This design was run with modified .lib files in place of the original ASAP7 PDK's. Gate delays, capacitances and power were changed (see the excerpt below), so these are not the results of the original ASAP7. The PDK's .lef, .gds and wire RC files are unchanged.

## src/rtl/key_event_arbiter.sv

```systemverilog
// Key press arbiter: per-key pending bits, a round-robin grant into a 4-entry
// event FIFO, and a registered overflow pulse when a press hits an already-pending key.

module key_pend_cell (
  input  logic sclk,
  input  logic s_rst_n,
  input  logic flag,
  input  logic gnt,
  output logic pend,
  output logic drop
);
  // A grant and a fresh press in the same cycle keep the bit set for the new press
  assign drop = flag & pend & ~gnt;

  always_ff @(posedge sclk or negedge s_rst_n) begin
    if (!s_rst_n) pend <= 1'b0;
    else          pend <= flag | (pend & ~gnt);
  end
endmodule

module key_event_arbiter #(
  parameter int FIFO_DEPTH = 4
) (
  input  logic       sclk,
  input  logic       s_rst_n,
  input  logic [3:0] key_flag,
  output logic [1:0] evt_code,
  output logic       evt_valid,
  input  logic       evt_ready,
  output logic       overflow,
  output logic [2:0] fifo_cnt
);
  localparam int NUM_KEYS = 4;

  logic [NUM_KEYS-1:0] pend, drop, gnt_vec;
  logic [1:0]          rr_ptr, wr_ptr, rd_ptr, gnt_idx, srch_idx;
  logic                gnt_vld, push, pop, full;
  logic [1:0]          mem [FIFO_DEPTH];

  // Full comes from the registered count only: a same-cycle pop never frees a slot
  assign full = (fifo_cnt == 3'(FIFO_DEPTH));

  always_comb begin
    gnt_vld  = 1'b0;
    gnt_idx  = rr_ptr;
    srch_idx = rr_ptr;
    for (int i = 0; i < NUM_KEYS; i++) begin
      srch_idx = rr_ptr + 2'(i);
      if (!gnt_vld && pend[srch_idx]) begin
        gnt_vld = 1'b1;
        gnt_idx = srch_idx;
      end
    end
    if (full) gnt_vld = 1'b0;
    gnt_vec = gnt_vld ? (4'b0001 << gnt_idx) : 4'b0000;
  end

  for (genvar k = 0; k < NUM_KEYS; k++) begin : g_key
    key_pend_cell u_cell (
      .sclk    (sclk),
      .s_rst_n (s_rst_n),
      .flag    (key_flag[k]),
      .gnt     (gnt_vec[k]),
      .pend    (pend[k]),
      .drop    (drop[k])
    );
  end

  assign push      = gnt_vld;
  assign evt_valid = (fifo_cnt != 3'd0);
  assign pop       = evt_valid & evt_ready;
  assign evt_code  = mem[rd_ptr];

  always_ff @(posedge sclk or negedge s_rst_n) begin
    if (!s_rst_n) begin
      rr_ptr   <= 2'd0;
      wr_ptr   <= 2'd0;
      rd_ptr   <= 2'd0;
      fifo_cnt <= 3'd0;
      overflow <= 1'b0;
    end else begin
      overflow <= |drop;
      if (push) begin
        rr_ptr <= gnt_idx + 2'd1;
        wr_ptr <= wr_ptr + 2'd1;
      end
      if (pop) rd_ptr <= rd_ptr + 2'd1;
      case ({push, pop})
        2'b10:   fifo_cnt <= fifo_cnt + 3'd1;
        2'b01:   fifo_cnt <= fifo_cnt - 3'd1;
        default: fifo_cnt <= fifo_cnt;
      endcase
    end
  end

  // Storage needs no reset; contents are only observed while evt_valid is high
  always_ff @(posedge sclk) begin
    if (push) mem[wr_ptr] <= gnt_idx;
  end
endmodule

```

## config.mk

```make
export PLATFORM = asap7
export DESIGN_NAME = key_event_arbiter
export DESIGN_NICKNAME = d
export VERILOG_FILES = /design/src/rtl/key_event_arbiter.sv
export SDC_FILE = /design/constraint.sdc
export NUM_CORES = 1
export LEC_CHECK = 0
export ABC_CLOCK_PERIOD_IN_PS = 474
export BUFFER_PORTS_ARGS = -buffer_cell BUFx2_ASAP7_75t_R
export CAP_MARGIN = 20
export CORE_ASPECT_RATIO = 1.75
export CORE_MARGIN = 1
export CORE_UTILIZATION = 35
export CORNER = TC
export CTS_CLUSTER_SIZE = 28
export DETAILED_ROUTE_END_ITERATION = 16
export MAX_ROUTING_LAYER = M5
export PLACE_DENSITY = 0.61
export SLEW_MARGIN = 15
export SYNTH_ARGS = -nofsm -noshare
export SYNTH_HDL_FRONTEND = slang
export SYNTH_SLANG_ARGS = --single-unit
export TC_NLDM_LIB_FILES = /design/modified/asap7sc7p5t_AO_RVT_TT_nldm_211120.lib /design/modified/asap7sc7p5t_INVBUF_RVT_TT_nldm_220122.lib /design/modified/asap7sc7p5t_OA_RVT_TT_nldm_211120.lib /design/modified/asap7sc7p5t_SIMPLE_RVT_TT_nldm_211120.lib /design/modified/asap7sc7p5t_SEQ_RVT_TT_nldm_220123.lib
export TNS_END_PERCENT = 5
```

## constraint.sdc

```tcl
# times in ps, capacitances in fF
create_clock -name sclk -period 474 [get_ports sclk]
set_clock_uncertainty 5 [all_clocks]
set_input_delay 0 -clock sclk [delete_from_list [all_inputs] [get_ports sclk]]
set_output_delay 0 -clock sclk [all_outputs]
set_load 0.5 [all_outputs]
```

## asap7_excerpts/config.mk

```make
# Some lines of asap7/config.mk
# A value set with ?= is a default, which the design's own settings replace.
export DONT_USE_CELLS          = *x1p*_ASAP7* *xp*_ASAP7*
export DONT_USE_CELLS          += SDF* ICG*
export MIN_ROUTING_LAYER       ?= M2
export MIN_CLK_ROUTING_LAYER   ?= M4
export MAX_ROUTING_LAYER       ?= M7
```

## asap7_excerpts/tech.lef

```lef
# Some lines of asap7/lef/asap7_tech_1x_201209.lef
LAYER M2
  TYPE ROUTING ;
  DIRECTION HORIZONTAL ;
  WIDTH 0.018 ;
  PITCH 0.045 0.036 ;
END M2
LAYER M3
  TYPE ROUTING ;
  DIRECTION VERTICAL ;
  PITCH 0.036 ;
  WIDTH 0.018 ;
END M3
LAYER M4
  TYPE ROUTING ;
  DIRECTION HORIZONTAL ;
  PITCH 0.048 ;
  WIDTH 0.024 ;
END M4
LAYER M5
  TYPE ROUTING ;
  DIRECTION VERTICAL ;
  PITCH 0.048 ;
  WIDTH 0.024 ;
END M5
LAYER M6
  TYPE ROUTING ;
  DIRECTION HORIZONTAL ;
  PITCH 0.064 ;
  WIDTH 0.032 ;
END M6
LAYER M7
  TYPE ROUTING ;
  DIRECTION VERTICAL ;
  PITCH 0.064 ;
  WIDTH 0.032 ;
  TYPE ROUTING ;
  DIRECTION VERTICAL ;
END M7
# Some lines of asap7/lef/asap7sc7p5t_28_R_1x_220121a.lef
SITE asap7sc7p5t
  CLASS CORE ;
  SIZE 0.054 BY 0.270 ;
END asap7sc7p5t
```

## asap7_excerpts/setRC.tcl

```tcl
# Some lines of asap7/setRC.tcl
# kohm/um and fF/um, for estimates until the routed wires are extracted.
set_layer_rc -layer M2 -resistance 4.62311E-02 -capacitance 1.84542E-01
set_layer_rc -layer M3 -resistance 3.63251E-02 -capacitance 1.53955E-01
set_layer_rc -layer M4 -resistance 2.03083E-02 -capacitance 1.89434E-01
set_layer_rc -layer M5 -resistance 1.93005E-02 -capacitance 1.71593E-01
set_layer_rc -layer M6 -resistance 1.18619E-02 -capacitance 1.76146E-01
set_layer_rc -layer M7 -resistance 1.25311E-02 -capacitance 1.47030E-01
set_wire_rc -signal -resistance 3.23151E-02 -capacitance 1.73323E-01
set_wire_rc -clock -resistance 5.13971E-02 -capacitance 1.44549E-01
```

## asap7_excerpts/modified/cells.lib

```liberty
/* modified .lib: these are not the original PDK's values */
/* Excerpt of the modified library that the flow read. Cells: for some kinds of gate, the type with
   the most total area after synthesis of run 1. It also covers part of the worst setup path after
   layout of run 1. Delay tables are given for some arcs of that path, cut to the rows and columns
   near its slews and loads. Where several tables fit an arc's edges, the slowest sets its delay;
   tables that set no delay on this path are left out. The other tables are samples, cut to their
   first index points. All files have the units and conditions of the first. Other cells, attributes
   and tables are omitted. */
/* /design/modified/asap7sc7p5t_AO_RVT_TT_nldm_211120.lib (modified) */
library (asap7sc7p5t_AO_RVT_TT_nldm_211120) {
  delay_model : table_lookup;
  capacitive_load_unit (1,ff);
  leakage_power_unit : "1pW";
  time_unit : "1ps";
  voltage_unit : "1V";
  input_threshold_pct_fall : 50;
  input_threshold_pct_rise : 50;
  nom_voltage : 0.7;
  output_threshold_pct_fall : 50;
  output_threshold_pct_rise : 50;
  slew_lower_threshold_pct_fall : 10;
  slew_lower_threshold_pct_rise : 10;
  slew_upper_threshold_pct_fall : 90;
  slew_upper_threshold_pct_rise : 90;
  lu_table_template (delay_template_7x7_x1) {
    variable_1 : input_net_transition;
    variable_2 : total_output_net_capacitance;
  }
  cell (AO21x1_ASAP7_75t_R) {
    area : 0.08748;
    leakage_power () {
      value : 57.0265;
    }
    pin (Y) {
      direction : output;
      function : "(A1 * A2) + (B)";
      max_capacitance : 46.08;
    }
    pin (A1) {
      direction : input;
      capacitance : 0.383657;
      rise_capacitance : 0.383657;
      fall_capacitance : 0.377761;
    }
    pin (A2) {
      direction : input;
      capacitance : 0.393314;
      rise_capacitance : 0.393314;
      fall_capacitance : 0.393031;
    }
    pin (B) {
      direction : input;
      capacitance : 0.393809;
      rise_capacitance : 0.389512;
      fall_capacitance : 0.393809;
    }
  }
  cell (AO221x1_ASAP7_75t_R) {
    area : 0.1458;
    pin (Y) {
      direction : output;
      function : "(A1 * A2) + (B1 * B2) + (C)";
      max_capacitance : 46.08;
      timing () {
        related_pin : "A2";
        timing_sense : positive_unate;
        timing_type : combinational;
        when : "(A1 * !B1 * !B2 * !C)";
        cell_rise (delay_template_7x7_x1) {
          index_1 ("40, 80");
          index_2 ("0.72, 1.44, 2.88");
          values ( \
            "52.8245, 58.5285, 68.5112", \
            "63.9961, 69.8728, 79.9871" \
          );
        }
      }
    }
    pin (A1) {
      direction : input;
      capacitance : 0.325618;
      rise_capacitance : 0.320795;
      fall_capacitance : 0.325618;
    }
    pin (A2) {
      direction : input;
      capacitance : 0.301948;
      rise_capacitance : 0.30042;
      fall_capacitance : 0.301948;
    }
    pin (B1) {
      direction : input;
      capacitance : 0.357307;
      rise_capacitance : 0.357175;
      fall_capacitance : 0.357307;
    }
    pin (B2) {
      direction : input;
      capacitance : 0.334618;
      rise_capacitance : 0.334618;
      fall_capacitance : 0.330789;
    }
    pin (C) {
      direction : input;
      capacitance : 0.332344;
      rise_capacitance : 0.327924;
      fall_capacitance : 0.332344;
    }
  }
  cell (AOI211x1_ASAP7_75t_R) {
    area : 0.17496;
    pin (Y) {
      direction : output;
      function : "(!A1 * !B * !C) + (!A2 * !B * !C)";
      max_capacitance : 46.08;
      timing () {
        related_pin : "A2";
        timing_sense : negative_unate;
        timing_type : combinational;
        cell_fall (delay_template_7x7_x1) {
          index_1 ("20, 40");
          index_2 ("0.72, 1.44, 2.88");
          values ( \
            "30.1991, 36.7888, 49.8678", \
            "39.036, 47.0349, 60.1439" \
          );
        }
      }
    }
    pin (A1) {
      direction : input;
      capacitance : 0.566733;
      rise_capacitance : 0.561219;
      fall_capacitance : 0.566733;
    }
    pin (A2) {
      direction : input;
      capacitance : 0.62449;
      rise_capacitance : 0.613599;
      fall_capacitance : 0.62449;
    }
    pin (B) {
      direction : input;
      capacitance : 0.607664;
      rise_capacitance : 0.598204;
      fall_capacitance : 0.607664;
    }
    pin (C) {
      direction : input;
      capacitance : 0.665291;
      rise_capacitance : 0.665291;
      fall_capacitance : 0.664822;
    }
  }
  cell (AOI21x1_ASAP7_75t_R) {
    area : 0.11664;
    pin (Y) {
      direction : output;
      function : "(!A1 * !B) + (!A2 * !B)";
      max_capacitance : 23.04;
      timing () {
        related_pin : "A2";
        timing_sense : negative_unate;
        timing_type : combinational;
        cell_rise (delay_template_7x7_x1) {
          index_1 ("10, 20, 40");
          index_2 ("0.72, 1.44");
          values ( \
            "18.0183, 22.4575", \
            "21.8803, 26.613", \
            "27.3984, 33.102" \
          );
        }
      }
    }
    pin (A1) {
      direction : input;
      capacitance : 0.767639;
      rise_capacitance : 0.758193;
      fall_capacitance : 0.767639;
    }
    pin (A2) {
      direction : input;
      capacitance : 0.664669;
      rise_capacitance : 0.664669;
      fall_capacitance : 0.664101;
    }
    pin (B) {
      direction : input;
      capacitance : 0.782715;
      rise_capacitance : 0.782715;
      fall_capacitance : 0.781356;
    }
  }
}
/* /design/modified/asap7sc7p5t_INVBUF_RVT_TT_nldm_220122.lib (modified) */
library (asap7sc7p5t_INVBUF_RVT_TT_nldm_211120) {
  lu_table_template (delay_template_7x7_x1) {
    variable_1 : input_net_transition;
    variable_2 : total_output_net_capacitance;
  }
  cell (BUFx2_ASAP7_75t_R) {
    area : 0.0729;
    leakage_power () {
      value : 114.598;
    }
    pin (Y) {
      direction : output;
      function : "A";
      max_capacitance : 92.16;
    }
    pin (A) {
      direction : input;
      capacitance : 0.411395;
      rise_capacitance : 0.411395;
      fall_capacitance : 0.411357;
    }
  }
  cell (BUFx3_ASAP7_75t_R) {
    area : 0.08748;
    pin (Y) {
      direction : output;
      function : "A";
      max_capacitance : 92.16;
      timing () {
        related_pin : "A";
        timing_sense : positive_unate;
        timing_type : combinational;
        cell_fall (delay_template_7x7_x1) {
          index_1 ("20, 40");
          index_2 ("2.88, 5.76");
          values ( \
            "32.4768, 37.4836", \
            "40.9472, 46.12" \
          );
        }
      }
    }
    pin (A) {
      direction : input;
      capacitance : 0.484784;
      rise_capacitance : 0.484784;
      fall_capacitance : 0.484766;
    }
  }
  cell (INVx1_ASAP7_75t_R) {
    area : 0.04374;
    leakage_power () {
      value : 25.0678;
    }
    pin (Y) {
      direction : output;
      function : "!A";
      max_capacitance : 46.08;
      timing () {
        related_pin : "A";
        timing_sense : negative_unate;
        timing_type : combinational;
        cell_rise (delay_template_7x7_x1) {
          index_1 ("20, 40, 80");
          index_2 ("0.72, 1.44, 2.88, 5.76");
          values ( \
            "14.7234, 19.3911, 26.879, 41.221", \
            "19.9262, 26.2872, 35.8598, 50.7516", \
            "26.7764, 35.7166, 49.2007, 68.9859" \
          );
        }
      }
    }
    pin (A) {
      direction : input;
      capacitance : 0.607529;
      rise_capacitance : 0.607529;
      fall_capacitance : 0.607254;
    }
  }
}
/* /design/modified/asap7sc7p5t_OA_RVT_TT_nldm_211120.lib (modified) */
library (asap7sc7p5t_OA_RVT_TT_nldm_211120) {
  lu_table_template (delay_template_7x7_x1) {
    variable_1 : input_net_transition;
    variable_2 : total_output_net_capacitance;
  }
  cell (OA21x2_ASAP7_75t_R) {
    area : 0.10206;
    leakage_power () {
      value : 128.032;
    }
    pin (Y) {
      direction : output;
      function : "(A1 * B) + (A2 * B)";
      max_capacitance : 92.16;
      timing () {
        related_pin : "A1";
        timing_sense : positive_unate;
        timing_type : combinational;
        cell_rise (delay_template_7x7_x1) {
          index_1 ("5, 10, 20");
          index_2 ("1.44, 2.88");
          values ( \
            "25.8729, 30.3966", \
            "27.7385, 32.2591", \
            "31.7989, 36.2509" \
          );
        }
      }
    }
    pin (A1) {
      direction : input;
      capacitance : 0.493669;
      rise_capacitance : 0.486959;
      fall_capacitance : 0.493669;
    }
    pin (A2) {
      direction : input;
      capacitance : 0.520553;
      rise_capacitance : 0.519692;
      fall_capacitance : 0.520553;
    }
    pin (B) {
      direction : input;
      capacitance : 0.509662;
      rise_capacitance : 0.509662;
      fall_capacitance : 0.502949;
    }
  }
}
/* /design/modified/asap7sc7p5t_SIMPLE_RVT_TT_nldm_211120.lib (modified) */
library (asap7sc7p5t_SIMPLE_RVT_TT_nldm_211120) {
  lu_table_template (delay_template_7x7_x1) {
    variable_1 : input_net_transition;
    variable_2 : total_output_net_capacitance;
  }
  power_lut_template (power_template_7x7_x1) {
    variable_1 : input_transition_time;
    variable_2 : total_output_net_capacitance;
  }
  cell (AND2x2_ASAP7_75t_R) {
    area : 0.08748;
    leakage_power () {
      value : 116.833;
    }
    pin (Y) {
      direction : output;
      function : "(A * B)";
      max_capacitance : 92.16;
      timing () {
        related_pin : "A";
        timing_sense : positive_unate;
        timing_type : combinational;
        cell_fall (delay_template_7x7_x1) {
          index_1 ("20, 40");
          index_2 ("1.44, 2.88");
          values ( \
            "28.47, 31.9553", \
            "35.9074, 39.4931" \
          );
        }
      }
    }
    pin (A) {
      direction : input;
      capacitance : 0.41566;
      rise_capacitance : 0.41566;
      fall_capacitance : 0.404289;
    }
    pin (B) {
      direction : input;
      capacitance : 0.452637;
      rise_capacitance : 0.452381;
      fall_capacitance : 0.452637;
    }
  }
  cell (NAND2x1_ASAP7_75t_R) {
    area : 0.08748;
    leakage_power () {
      value : 78.4625;
    }
    pin (Y) {
      direction : output;
      function : "(!A) + (!B)";
      max_capacitance : 46.08;
      timing () {
        related_pin : "A";
        timing_sense : negative_unate;
        timing_type : combinational;
        cell_rise (delay_template_7x7_x1) {
          index_1 ("5, 10");
          index_2 ("0.72, 1.44");
          values ( \
            "11.8299, 15.2091", \
            "13.7854, 17.2756" \
          );
        }
      }
      internal_power () {
        related_pin : "B";
        rise_power (power_template_7x7_x1) {
          index_1 ("5, 10");
          index_2 ("0.72, 1.44");
          values ( \
            "0.141543, 0.147174", \
            "0.135975, 0.140386" \
          );
        }
      }
    }
    pin (A) {
      direction : input;
      capacitance : 1.00999;
      rise_capacitance : 1.00999;
      fall_capacitance : 0.97305;
    }
    pin (B) {
      direction : input;
      capacitance : 1.01014;
      rise_capacitance : 1.00862;
      fall_capacitance : 1.01014;
    }
  }
  cell (NOR2x1_ASAP7_75t_R) {
    area : 0.08748;
    leakage_power () {
      value : 38.5695;
    }
    pin (Y) {
      direction : output;
      function : "(!A * !B)";
      max_capacitance : 46.08;
      timing () {
        related_pin : "A";
        timing_sense : negative_unate;
        timing_type : combinational;
        cell_rise (delay_template_7x7_x1) {
          index_1 ("5, 10");
          index_2 ("0.72, 1.44");
          values ( \
            "11.1104, 14.469", \
            "12.9104, 16.2955" \
          );
        }
      }
    }
    pin (A) {
      direction : input;
      capacitance : 1.00136;
      rise_capacitance : 0.963743;
      fall_capacitance : 1.00136;
    }
    pin (B) {
      direction : input;
      capacitance : 1.01718;
      rise_capacitance : 1.01718;
      fall_capacitance : 1.01471;
    }
  }
  cell (OR2x2_ASAP7_75t_R) {
    area : 0.08748;
    leakage_power () {
      value : 82.6023;
    }
    pin (Y) {
      direction : output;
      function : "(A) + (B)";
      max_capacitance : 92.16;
      timing () {
        related_pin : "A";
        timing_sense : positive_unate;
        timing_type : combinational;
        cell_rise (delay_template_7x7_x1) {
          index_1 ("5, 10, 20");
          index_2 ("1.44, 2.88");
          values ( \
            "22.2412, 26.2967", \
            "24.3619, 28.4366", \
            "28.4098, 32.4319" \
          );
        }
      }
    }
    pin (A) {
      direction : input;
      capacitance : 0.516851;
      rise_capacitance : 0.505367;
      fall_capacitance : 0.516851;
    }
    pin (B) {
      direction : input;
      capacitance : 0.531179;
      rise_capacitance : 0.531179;
      fall_capacitance : 0.52995;
    }
  }
  cell (TIEHIx1_ASAP7_75t_R) {
    area : 0.04374;
    leakage_power () {
      value : 0.561173;
    }
    pin (H) {
      direction : output;
      function : "1";
    }
  }
  cell (XNOR2x2_ASAP7_75t_R) {
    area : 0.16038;
    leakage_power () {
      value : 108.807;
    }
    pin (Y) {
      direction : output;
      function : "(A * B) + (!A * !B)";
      max_capacitance : 92.16;
      timing () {
        related_pin : "A";
        timing_sense : positive_unate;
        timing_type : combinational;
        when : "B";
        cell_rise (delay_template_7x7_x1) {
          index_1 ("5, 10, 20");
          index_2 ("1.44, 2.88, 5.76");
          values ( \
            "42.6772, 49.8796, 62.2484", \
            "44.9274, 52.1289, 64.5001", \
            "49.3088, 56.4863, 68.8116" \
          );
        }
      }
      internal_power () {
        related_pin : "B";
        when : "!A";
        rise_power (power_template_7x7_x1) {
          index_1 ("5, 10");
          index_2 ("1.44, 2.88");
          values ( \
            "0.572938, 0.582109", \
            "0.568306, 0.577097" \
          );
        }
      }
    }
    pin (A) {
      direction : input;
      capacitance : 0.885116;
      rise_capacitance : 0.881238;
      fall_capacitance : 0.885116;
    }
    pin (B) {
      direction : input;
      capacitance : 0.855717;
      rise_capacitance : 0.855717;
      fall_capacitance : 0.760551;
    }
  }
}
/* /design/modified/asap7sc7p5t_SEQ_RVT_TT_nldm_220123.lib (modified) */
library (asap7sc7p5t_SEQ_RVT_TT_nldm_220123) {
  lu_table_template (delay_template_7x7) {
    variable_1 : input_net_transition;
    variable_2 : total_output_net_capacitance;
  }
  power_lut_template (passive_power_template_7x1) {
    variable_1 : input_transition_time;
  }
  cell (DFFASRHQNx1_ASAP7_75t_R) {
    area : 0.37908;
    leakage_power () {
      value : 167.362;
    }
    pin (QN) {
      direction : output;
      function : "IQN";
      max_capacitance : 46.08;
      timing () {
        related_pin : "CLK";
        timing_sense : non_unate;
        timing_type : rising_edge;
        cell_fall (delay_template_7x7) {
          index_1 ("40, 80");
          index_2 ("2.88, 5.76");
          values ( \
            "113.062, 132.544", \
            "124.982, 144.469" \
          );
        }
      }
    }
    pin (CLK) {
      direction : input;
      capacitance : 0.342545;
      rise_capacitance : 0.342545;
      fall_capacitance : 0.341211;
      internal_power () {
        when : "(!D * !RESETN * !SETN * !QN)";
        rise_power (passive_power_template_7x1) {
          index_1 ("5, 10");
          values ( \
            "0.216281, 0.213927" \
          );
        }
      }
    }
    pin (D) {
      direction : input;
      capacitance : 0.415642;
      rise_capacitance : 0.415642;
      fall_capacitance : 0.413479;
    }
    pin (RESETN) {
      direction : input;
      capacitance : 0.547445;
      rise_capacitance : 0.547445;
      fall_capacitance : 0.54562;
    }
    pin (SETN) {
      direction : input;
      capacitance : 0.798793;
      rise_capacitance : 0.797158;
      fall_capacitance : 0.798793;
    }
    ff (IQN,IQNN) {
      clear : "!SETN";
      clocked_on : "CLK";
      next_state : "!D";
      preset : "!RESETN";
    }
  }
}
```

(results with the modified .lib)
# After elaboration in Yosys (flattened, before gate mapping)
# Memories as Yosys holds them, arrays and structs flattened.
# Cells that the tools add are included.
# Widths: inputs -> output; s select.
[totals]
ff_bits = 14
ram_bits = 8
in_bits = 7
output_inout_bits = 7
mem_count = 1
[op_classes]
addsub = 8
magnitude_cmp = 4
eq_ne = 3
shift = 1
muxes = 20
bitwise_logic = 21
n_reduce_logical = 9
[mem_list]
columns = ["memory", "words", "width", "read_ports", "rd_clocked_by_memory_dff", "write_ports", "line_no", "source"]
rows = [
  ["mem", 4, 2, 1, 0, 1, "38", "logic [1:0] mem [FIFO_DEPTH];"],
]
[op_table]
columns = ["cell", "n"]
rows = [
  ["$and 1x1->1", 13],
  ["$lt 2x3->1 const B", 4],
  ["$mux 1", 11],
  ["$add 2x1->2 const B", 4],
  ["$bmux 1 s2", 4],
  ["$mux 2", 3],
  ["$pmux 3 s2", 1],
  ["$add 2x2->2 const B", 2],
  ["$mux 4", 1],
  ["$not 1->1", 4],
  ["$or 1x1->1", 4],
  ["$reduce_or 4->1", 1],
  ["$shl 1x2->4 const A", 1],
  ["$add 3x1->3 const B", 1],
  ["$eq 3x3->1 const B", 1],
  ["$logic_and 1x1->1", 3],
  ["$logic_not 1->1", 3],
  ["$reduce_bool 3->1", 1],
  ["$sub 3x1->3 const B", 1],
  ["$eq 2x1->1 const B", 1],
  ["$eq 2x2->1 const B", 1],
  ["$reduce_bool 2->1", 1],
]

# Longest topological paths before layout
# Gate-level depths: netlist of run 1.
[depth]
ltp_word = 17
mapped_depth = 9
depth_no_buf = 6

# Cells and area by module
# Synthesis of run 1 repeated with hierarchy kept, for this count alone.
[unflattened]
hier_cells = 158
area_unflattened_um2 = 19.683
[by_module_without_submodules]
columns = ["module", "n_inst", "cells_each", "area_each_um2", "seq_area_each_um2"]
rows = [
  ["key_event_arbiter", 1, 134, 16.767, 6.124],
  ["key_pend_cell", 4, 6, 0.729, 0.379],
]

# Worst setup path before layout of run 1
# OpenSTA, ideal clock, no wires.
[synth_path]
path_kind = "register to register"
start = "reg g_key[1].u_cell.pend"
end = "reg overflow"
arrival_ps = 393.5
slack_ps = 48.3
path_stages_with_launch = 9
n_path_buf = 2
synth_period_minus_slack_ps = 425.7
cell_sequence = "DFFASRHQNx1 BUFx6f AND2x4 AO32x1 AOI211x1 AO221x1 AO21x1 AO221x1 BUFx3"
[synth_between]
elab_chain_len = 17
elab_cells_between_ends = 34
cone_classes = "1 x shift; 17 x mux; 9 x bitwise; 7 x reduce/logical"
[synth_rtl]
columns = ["element", "line_no", "source"]
rows = [
  ["from (decl)", "9", "output logic pend,"],
  ["from (signal assigned)", "17", "else pend <= flag | (pend & ~gnt);"],
  ["$bmux 1 s2", "49", "if (!gnt_vld && pend[srch_idx]) begin"],
  ["$mux 1 (implied by the code)", "49", ""],
  ["$mux 1", "49", ""],
  ["$logic_not 1->1", "49", ""],
  ["$logic_and 1x1->1", "49", ""],
  ["$mux 1", "49", ""],
  ["$logic_not 1->1", "49", ""],
  ["$logic_and 1x1->1", "49", ""],
  ["$mux 1", "49", ""],
  ["$logic_not 1->1", "49", ""],
  ["$logic_and 1x1->1", "49", ""],
  ["$mux 2 or $mux 1 (tied branches)", "49", ""],
  ["$shl 1x2->4 or $mux 1 (tied branches)", "55, 54", ""],
  ["$mux 4", "55", "gnt_vec = gnt_vld ? (4'b0001 << gnt_idx) : 4'b0000;"],
  ["$not 1->1", "13", "assign drop = flag & pend & ~gnt;"],
  ["$and 1x1->1", "13", ""],
  ["$reduce_or 4->1 (*)", "82", "overflow <= |drop;"],
  ["to (signal assigned)", "82", ""],
  ["to (decl)", "30", "output logic overflow,"],
]
# Mark *: on every way between the ends. The rest lies on a longest branch, timed or not. The select of a mux whose other input is x is not followed.
# A chain may end at the register's enable or synchronous reset.

# Worst setup path in the final report of run 1
[layout_path]
start = "reg g_key[2].u_cell.pend"
end = "reg overflow"
[layout_between]
elab_chain_len = 17
elab_cells_between_ends = 34
cone_classes = "1 x shift; 17 x mux; 9 x bitwise; 7 x reduce/logical"
[layout_rtl]
columns = ["element", "line_no"]
rows = [
  ["from (decl)", "9"],
  ["from (signal assigned)", "17"],
  ["$bmux 1 s2", "49"],
  ["$mux 1 (implied by the code)", "49"],
  ["$mux 1", "49"],
  ["$logic_not 1->1", "49"],
  ["$logic_and 1x1->1", "49"],
  ["$mux 1", "49"],
  ["$logic_not 1->1", "49"],
  ["$logic_and 1x1->1", "49"],
  ["$mux 1", "49"],
  ["$logic_not 1->1", "49"],
  ["$logic_and 1x1->1", "49"],
  ["$mux 2 or $mux 1 (tied branches)", "49"],
  ["$shl 1x2->4 or $mux 1 (tied branches)", "55, 54"],
  ["$mux 4", "55"],
  ["$not 1->1", "13"],
  ["$and 1x1->1", "13"],
  ["$reduce_or 4->1 (*)", "82"],
]
# Marks and branches as above.

# Cells and area after synthesis of run 1, for the excerpt's cell types
[synth_cell_usage]
columns = ["cell", "n", "total_area_um2"]
rows = [
  ["DFFASRHQNx1", 14, 5.307],
  ["XNOR2x2", 8, 1.283],
  ["NAND2x1", 14, 1.225],
  ["OA21x2", 11, 1.123],
  ["AO21x1", 10, 0.875],
  ["AND2x2", 8, 0.700],
  ["INVx1", 14, 0.612],
  ["BUFx2", 7, 0.510],
  ["AOI21x1", 4, 0.467],
  ["NOR2x1", 5, 0.437],
  ["AO221x1", 2, 0.292],
  ["BUFx3", 3, 0.262],
  ["OR2x2", 3, 0.262],
  ["AOI211x1", 1, 0.175],
  ["TIEHIx1", 1, 0.044],
  ["other types (18)", 37, 5.715],
  ["all cells", 142, 19.289],
]

# Slew, load and delay along the final worst setup path of run 1
# With extracted wires. A load is pins plus wire; the timer also models wire resistance, so a delay can differ from the table's value at that load.
[layout_path_start]
path_kind = "register to register"
launch_clock_arrival_ps = 59.6
[layout_path_arcs]
columns = ["cell", "pins", "edge_in_out", "input_wire_delay_ps", "input_transition_ps", "output_load_fF", "arc_delay_ps"]
rows = [
  ["DFFASRHQNx1", "CLK to QN", "rise to fall", 0.0, 40.9, 4.51, 124.2],
  ["INVx1", "A to Y", "fall to rise", 0.4, 74.1, 2.33, 42.1],
  ["AO22x2", "B1 to Y", "rise to rise", 0.2, 50.0, 1.35, 46.2],
  ["AOI211x1", "A2 to Y", "rise to fall", 0.1, 20.2, 0.99, 32.7],
  ["BUFx3", "A to Y", "fall to fall", 0.1, 39.6, 4.55, 43.5],
  ["AND2x2", "A to Y", "fall to fall", 0.6, 22.0, 2.67, 32.1],
  ["AOI21x1", "A2 to Y", "fall to rise", 0.3, 16.5, 1.09, 22.9],
  ["AO221x1", "A2 to Y", "rise to rise", 0.1, 46.0, 0.49, 52.7],
]
[layout_path_end]
arrival_ps = 457.8
t_required_ps = 507.0
slack_ps = 49.2

(results with the modified .lib)
==> results of run 1 <==
registers in the layout, indices dropped and copies added (netlist names):
signal             flops
mem                    8
g_key.u_cell.pend      4
fifo_cnt               3
rd_ptr                 2
rr_ptr                 2
wr_ptr                 2
overflow               1
cell families (layout without fill, tap and decap cells):
kind of cell | Yosys count | after routing | share of synthesized area
AND/OR/NAND/NOR | 43 | 43 | 0.205
buffers and inverters | 30 | 56 | 0.107
flip-flops | 22 | 22 | 0.396
AO/OA/AOI/OAI | 38 | 38 | 0.224
other | 1 | 14 | 0.00227
XOR/XNOR | 8 | 8 | 0.0665
where the power goes:
part	total [mW]	internal, mW	switching [mW]
clock network	0.0268	0.0130	0.0138
registers	0.109	0.0810	0.0275
logic	0.214	0.130	0.0835
through the flow:
stage	power, mW	setup WS, ps	util	std cells	cell area (um^2)
final	0.349	49.2	0.438	253	23.7
after global routing	0.365	31.9	0.438	253	23.7
after CTS	0.351	50.0	0.438	253	23.7
after detailed placement	0.319	55.3	0.409	232	22.1
after global placement	0.317	56.0	0.409	232	22.1
after floorplan	0.303	48.3	-	155	19.9
cells in the final DEF (no fill, tap or decap), types with 2 or more instances in the layout:
cell type	n
OAI21x1	3
BUFx2	33
AND3x1	5
OA21x2	11
BUFx3	6
DFFHQNx1	8
DFFASRHQNx1	14
TIEHIx1	14
INVx2	2
AND2x2	8
NOR2x1	5
AO221x1	2
OR3x1	3
OA211x2	2
XNOR2x2	8
AOI21x1	4
INVx1	14
NAND2x1	14
AO21x1	10
OR2x2	3
path summary, 6_finish.rpt:
check / endpoint / slack, ps / cells after the start
worst max-delay path: overflow / 49 / 7
worst min-delay path: g_key[1].u_cell.pend / 2 / 5
worst max register to register: overflow / 49 / 7
worst min register to register: mem[3][1] / 84 / 2
max in group asynchronous: fifo_cnt[2] / 429 / 5
min in group sclk: g_key[0].u_cell.pend / 4 / 4
per-layer routing:
metal | track usage | up-vias | wire [um]
M6 | - | 0 | 0
M2 | 0.0801 | 726 | 104
M7 | - | - | 0
M3 | 0.128 | 41 | 209
M5 | 0.0174 | 0 | 12
M1 | - | 525 | -
M4 | 0.00869 | 14 | 15
cell type report:
cell class	count	area share
multi-input combinational	89	0.403
tap	72	0.0887
sequential	22	0.323
clock buffer	4	0.0142
timing repair buffer	36	0.115
tie	14	0.0259
inverter	16	0.0308
worst reg2reg max path, delay by kind of cell (launching register included):
kind | cells | stage delay [ps]
AO/OA/AOI/OAI | 4 | 155
buffers and inverters | 2 | 86
flip-flops | 1 | 124
AND/OR/NAND/NOR | 1 | 33
==> flow_summary.yaml, run 1 <==
place:
  portBuffers: 13
  routabilityCongestion: 0.560
  place_hpwl_um: 282
setup_path:
  worstPathCellList: "INVx1 > AO22x2 > AOI211x1 > BUFx3 > AND2x2 > AOI21x1 > AO221x1"
  worst_path_max_delay_cell: "DFFASRHQNx1"
  critPathCaptureType: "flip-flop"
  cp_max_fo: 7
  max_stage_delay_ps: 124
  worst-setup-path-type: "reg2reg"
  cp_top_family: "compound AO/OA/AOI/OAI gates"
  r2r-start: "g_key[2].u_cell.pend"
  crit_required_ps: 507
  arrival_ps: 458
  critPathBufInv: 2
  cp-startpoint: "g_key[2].u_cell.pend"
  setup.worst_path.start_class: "flip-flop"
clocking:
  cts_buffer_depth: 2
  cts_post_setup_buffers_inserted: 0
  clock-root-buffer: "BUFx2"
  postCtsHoldBufs: 17
  htreeDepth: 1
  cts-resized-gates: 0
  clk_pin_slew_ps: 43
  cts_tree: "built"
  insertion_delay_ps: 61
  clock-sinks: 22
  cts_buffers: 3
yosys:
  syn_inst: 142
  synth_area_um2: 19.3
  ys_ff_latch: 22
  synth.largest_area_cell: "DFFASRHQNx1"
  synth_cell_type_count: 33
  yosys_warnings: 1
  synthFlopType: "DFFASRHQNx1"
  ys_async_sr_fraction: 0.636
  syn_avg_cell_area_um2: 0.136
  yosysSeqAreaShare: 0.396
  synth_common_cells: "14 x DFFASRHQNx1, 14 x INVx1, 14 x NAND2x1, 11 x OA21x2, 10 x AO21x1"
  yosys.area.top_type_share: 0.275
  synth_area_leaders: "DFFASRHQNx1 28%, DFFHQNx1 12%, XNOR2x2 6.7%"
grt:
  grt_pass1_wl_um: 576
  grt_pass1_vias: 1324
  grt_use_total: 0.0643
  globalRoute.totalOverflow: 0
  grt_start_max_net_pins: 15
timing:
  final_hold_viol_count: 0
  final-max-slew-violation-count: 0
  worstMarginPinSlew_ps: 118
  max_freq_mhz: 2350
  slew_headroom: 0.631
  tns_ps: 0
  period_share: 0.896
  setup_viol: 0
  rsz0062_at_grt: "false"
  period_needed_ps: 425
  hold_slack_ps: 2.25
floorplan:
  dieArea_um2: 90.0
  initial_core_util: 0.357
  rows: 36
  fp.dieH_um: 11.8
  num_io_pins: 14
  coreArea_um2: 54.1
  die_w_um: 7.61
run_status:
  status: "finished clean"
worst_hold_path:
  min_path_type: "in2async"
cells_and_area:
  n_antenna_cell: 0
  n_fill_cell: 290
  seqCellArea_um2: 7.64
  fin_nets: 189
  drive_gt1_frac: 0.436
  area_growth_pct: 22.8
  multi_input_area_um2: 9.55
detailed_routing:
  vias: 1306
  firstDrtPassIters: 3
  wl_um: 342
  final_antenna_net_count: 0
  drc: 0
  avgViaCountPerCell: 5.16
  drt_iter0_drc: 19
  wl_per_cell_um: 1.35
job:
  maxCapViolations: 0
pwr:
  power_density_mw_per_mm2: 14700
  leakagePower_nw: 10.5
  ir_drop_mv: 3.92
No activity file was read; power rests on OpenSTA's default activity.
==> run 2: changes to the inputs <==
- BUFFER_PORTS_ARGS: -buffer_cell BUFx2_ASAP7_75t_R -> unset
- DONT_BUFFER_PORTS: unset -> 1
- PLACE_DENSITY: 0.61 -> 0.58
(results with the modified .lib)
==> run 2 against run 1 <==
- count of clock-buffer cells in the layout did not move
- sequential share of layout area rose by 0.59 points
- routed wire length rose by 0.88%
- global-route usage barely moved
- non-clock buffer count fell by 5
- combinational power fell by 4%
- power fell by 2.7%
- die area did not move
- cell area fell by 1.8%
- critical path type unchanged
- largest cell class unchanged
==> flow_summary.yaml, run 2 (synthesized netlist as in run 1, its figures left out) <==
cells_and_area:
  top_register: "mem"
  area_growth_pct: 20.6
  fin_nets: 184
  largest_reg_flops: 8
  drive_gt1_frac: 0.420
  final_common_cell: "BUFx2"
  finalInstanceArea_um2: 23.3
  layout_common_cells: "30 x BUFx2, 14 x INVx1, 14 x NAND2x1, 14 x DFFASRHQNx1, 14 x TIEHIx1"
  n_fill_cell: 275
  n_antenna_cell: 0
  largestRegisters: "mem x8, g_key.u_cell.pend x4, fifo_cnt x3"
timing:
  slew_headroom: 0.631
  worstMarginPinSlew_ps: 118
  final-max-slew-violation-count: 0
  max_freq_mhz: 2180
  tns_ps: 0
  setup_ws_ps: 14.8
  period_share: 0.969
  period_needed_ps: 459
  rsz0062_at_grt: "false"
  setup_viol: 0
  final_hold_viol_count: 0
floorplan:
  initial_core_util: 0.357
  num_io_pins: 14
  dieArea_um2: 90.0
  coreArea_um2: 54.1
  die_w_um: 7.61
  rows: 36
  fp.dieH_um: 11.8
grt:
  grt_start_max_net_pins: 15
  grt_pass1_wl_um: 559
  grt_pass1_vias: 1237
  grt_use_total: 0.0640
  globalRoute.totalOverflow: 0
place:
  portBuffers: 0
  pre_cts_ws_ps: 43.0
  routabilityCongestion: 0.541
  place_hpwl_um: 268
  place_area_um2: 21.0
detailed_routing:
  wl_um: 345
  dr_wl_m3_um: 193
  vias: 1255
  firstDrtPassIters: 2
  wl_m4_um: 18
  highest_layer: "M5"
  drt_iter0_drc: 27
  drc: 0
  final_antenna_net_count: 0
  avgViaCountPerCell: 5.06
  wl_per_cell_um: 1.39
  wl_m2_um: 120
clocking:
  insertion_delay_ps: 61
  clk_pin_slew_ps: 43
  clock-root-buffer: "BUFx2"
  htreeDepth: 1
  cts_buffers: 3
  cts_tree: "built"
  cts-resized-gates: 0
  clock-sinks: 22
  cts_buffer_depth: 2
worst_hold_path:
  min_path_type: "in2async"
setup_path:
  worstPathCellList: "BUFx3 > AND4x2 > AO21x1 > BUFx3 > AND2x2 > AO221x1 > AO21x1 > AO221x1 > BUFx2"
  cp_max_fo: 9
  worst_path_max_delay_cell: "DFFASRHQNx1"
  critPathCaptureType: "flip-flop"
  max_stage_delay_ps: 119
  crit_required_ps: 531
  cp_top_family: "compound AO/OA/AOI/OAI gates"
  setup.worst_path.start_class: "flip-flop"
  arrival_ps: 516
  critPathBufInv: 3
  worst-setup-path-type: "reg2reg"
pwr:
  ir_drop_mv: 5.57
  power_density_mw_per_mm2: 14600
  leakagePower_nw: 10.1
job:
  maxCapViolations: 0
run_status:
  status: "finished clean"
[run 2: layer usage]
layer / up-vias / track usage
M7: - / -
M6: 0 / -
M3: 45 / 0.116
M4: 11 / 0.00961
M5: 0 / 0.0205
M1: 515 / -
M2: 684 / 0.0907
[run 2: repair_timing]
item,CTS,global route
setup buffers,0,1
endpoints found under the hold margin,22,0
setup endpoints to repair,0,1
hold buffers,26,0
[run 2: final cells by class]
cell class	count	area (um^2)	share of cell area
inverter	16	0.729	0.0313
sequential	22	7.64	0.329
tie	14	0.612	0.0263
tap	72	2.10	0.0903
multi-input combinational	89	9.55	0.411
timing repair buffer	31	2.33	0.100
clock buffer	4	0.292	0.0125
[run 2: worst register-to-register path, delay by kind of cell, from the launching register on]
family                 cells  stage delay (ps)
AOI/OAI and AO/OA          4              170
buffers and inverters      3              112
DFF                        1              119
and+or+nand+nor            2               54
[run 2: path summary, 6_finish.rpt]
path / from / endpoint / slack (ps) / cells after the start
worst max register to register: g_key[2].u_cell.pend / overflow / 15 / 9
worst max-delay path: g_key[2].u_cell.pend / overflow / 15 / 9
max in group asynchronous: s_rst_n / g_key[3].u_cell.pend / 429 / 5
min in group sclk: evt_ready / fifo_cnt[1] / 10 / 4
worst min-delay path: s_rst_n / rr_ptr[0] / 6 / 5
worst min register to register: mem[3][0] / mem[3][0] / 84 / 2
[run 2: report_power, final]
part	leakage, nW	switching [mW]	internal, mW	total (mW)
logic	7.28	0.0807	0.125	0.205
clock network	0.229	0.0134	0.0108	0.0242
registers	2.56	0.0291	0.0810	0.110
[run 2: through the flow]
step                utilization  power [mW]  hold slack (ps)  cells
CTS                       0.429       0.340             5.04    247
floorplan                     -       0.303            -35.7    155
finish                    0.430       0.340             5.72    248
detailed placement        0.388       0.301            -35.6    217
global route              0.430       0.356             4.53    248
global placement          0.388       0.300            -35.6    217
==> run 3: changes to the inputs <==
--- a/config.mk
+++ b/config.mk
@@ -16,4 +16,6 @@
 export DONT_BUFFER_PORTS = 1
+export GPL_TIMING_DRIVEN = 1
 export MAX_ROUTING_LAYER = M5
 export PLACE_DENSITY = 0.58
+export SETUP_SLACK_MARGIN = 5.0
 export SLEW_MARGIN = 15
==> constraint.sdc (replaced) <==
# times in ps, capacitances in fF
create_clock -name sclk -period 474 [get_ports sclk]
set_clock_uncertainty 5 [all_clocks]
set_input_delay 47.4 -clock sclk [delete_from_list [all_inputs] [get_ports sclk]]
set_output_delay 47.4 -clock sclk [all_outputs]
set_load 0.5 [all_outputs]
(results with the modified .lib)
==> run 3 against run 2 <==
- sequential share of layout area grew 1.5 points
- largest power group unchanged
- clock power barely moved
- fmax grew 5.0%
- power down 2.7%
- first-iteration DRC count decreased by 3.7%
- sequential cell count is the same
- core utilization shrank 1.9 points
- setup slack gained 22 ps
- combinational power decreased by 4%
- register-to-register slack gained 22 ps
==> flow_summary.yaml, run 3 (synthesized netlist as in run 1, its figures left out) <==
clocking:
  clock-root-buffer: "BUFx2"
  insertion_delay_ps: 60
  clock-sinks: 22
  htreeDepth: 1
  cts_tree: "built"
  cts_buffer_depth: 2
  clk_pin_slew_ps: 42
  cts_buffers: 3
detailed_routing:
  wl_um: 337
  avgViaCountPerCell: 5.04
  vias: 1180
  firstDrtPassIters: 2
  drt_iter0_drc: 26
  final_antenna_net_count: 0
  drc: 0
  wl_per_cell_um: 1.44
setup_path:
  crit_required_ps: 504
  max_stage_delay_ps: 125
  worst-setup-path-type: "reg2reg"
  setup.worst_path.start_class: "flip-flop"
  worstPathCellList: "INVx1 > AO22x2 > AOI211x1 > BUFx3 > AND2x2 > AOI21x1 > AO221x1"
  cp_max_fo: 6
  worst_path_max_delay_cell: "DFFASRHQNx1"
  critPathCaptureType: "flip-flop"
  arrival_ps: 468
job:
  maxCapViolations: 0
grt:
  globalRoute.totalOverflow: 0
  grt_pass1_vias: 1167
  grt_use_total: 0.0628
  grt_start_max_net_pins: 15
  grt_pass1_wl_um: 547
floorplan:
  initial_core_util: 0.357
  rows: 36
  coreArea_um2: 54.1
  dieArea_um2: 90.0
  fp.dieH_um: 11.8
  num_io_pins: 14
  die_w_um: 7.61
cells_and_area:
  layout_common_cells: "17 x BUFx2, 14 x INVx1, 14 x NAND2x1, 14 x DFFASRHQNx1, 14 x TIEHIx1"
  drive_gt1_frac: 0.370
  largestRegisters: "mem x8, g_key.u_cell.pend x4, fifo_cnt x3"
  largest_reg_flops: 8
  finalInstanceArea_um2: 22.2
  fin_nets: 170
  fin_util: 0.411
  top_register: "mem"
  area_growth_pct: 15.2
  n_antenna_cell: 0
  fin_cells: 234
  final_common_cell: "BUFx2"
place:
  place_hpwl_um: 268
  pre_cts_ws_ps: 43.0
  routabilityCongestion: 0.541
  portBuffers: 0
  place_area_um2: 21.0
  dp_cells: 217
pwr:
  power_mw: 0.331
  ir_drop_mv: 5.69
  power_density_mw_per_mm2: 14900
  leakagePower_nw: 9.17
timing:
  max_freq_mhz: 2290
  setup_ws_ps: 36.6
  slew_headroom: 0.632
  rsz0062_at_grt: "false"
  hold_slack_ps: 9.95
  final-max-slew-violation-count: 0
  setup_viol: 0
  tns_ps: 0
  final_hold_viol_count: 0
  worstMarginPinSlew_ps: 118
  period_share: 0.923
  period_needed_ps: 437
run_status:
  status: "finished clean"
worst_hold_path:
  min_path_type: "in2reg"
run 3: cell count changes in the layout (fill, tap and decap cells not counted):
cell,change
BUFx2,-13
BUFx3,-1
run 3: area by class of cell:
| class | count | area, um^2 |
|---|---|---|
| inverters | 16 | 0.729 |
| clock buffers | 4 | 0.292 |
| flip-flops and latches | 22 | 7.64 |
| multi-input cells | 89 | 9.55 |
| repair buffers | 17 | 1.30 |
| well taps | 72 | 2.10 |
| tie cells | 14 | 0.612 |
| fillers | 272 | 31.8 |
run 3: routing by layer:
metal	track usage	vias up	routed length [um]
M7	-	-	0
M6	-	0	0
M5	0.0183	0	12
M4	0.0105	9	19
M3	0.115	50	189
M2	0.0882	634	115
M1	-	487	-
run 3: final timing paths:
check                      cells after the start  slack (ps)            startpoint                   end
setup / recovery                               7          37  g_key[2].u_cell.pend              overflow
setup reg to reg                               7          37  g_key[2].u_cell.pend              overflow
hold reg to reg                                2          84             mem[3][0]             mem[3][0]
hold / removal                                 2          10           key_flag[1]              overflow
max in group asynchronous                      3         425               s_rst_n  g_key[3].u_cell.pend
min in group asynchronous                      3          11               s_rst_n             rr_ptr[0]
run 3: worst max-delay path: cells and delay by family, from the launching register on:
| kind | cells | cell delay (ps) |
|---|---|---|
| AOI/OAI and AO/OA | 4 | 165 |
| buffers and inverters | 2 | 87 |
| DFF | 1 | 125 |
| and+or+nand+nor | 1 | 30 |
run 3: timing repair:
item | in CTS | in global routing
endpoints found under the hold margin | 20 | 1
hold buffers | 12 | 1
resized for setup | 0 | 0
setup buffers | 0 | 0
run 3: report_power, final:
group | internal, mW | switching [mW]
clock network | 0.0108 | 0.0132
registers | 0.0810 | 0.0293
logic | 0.118 | 0.0788
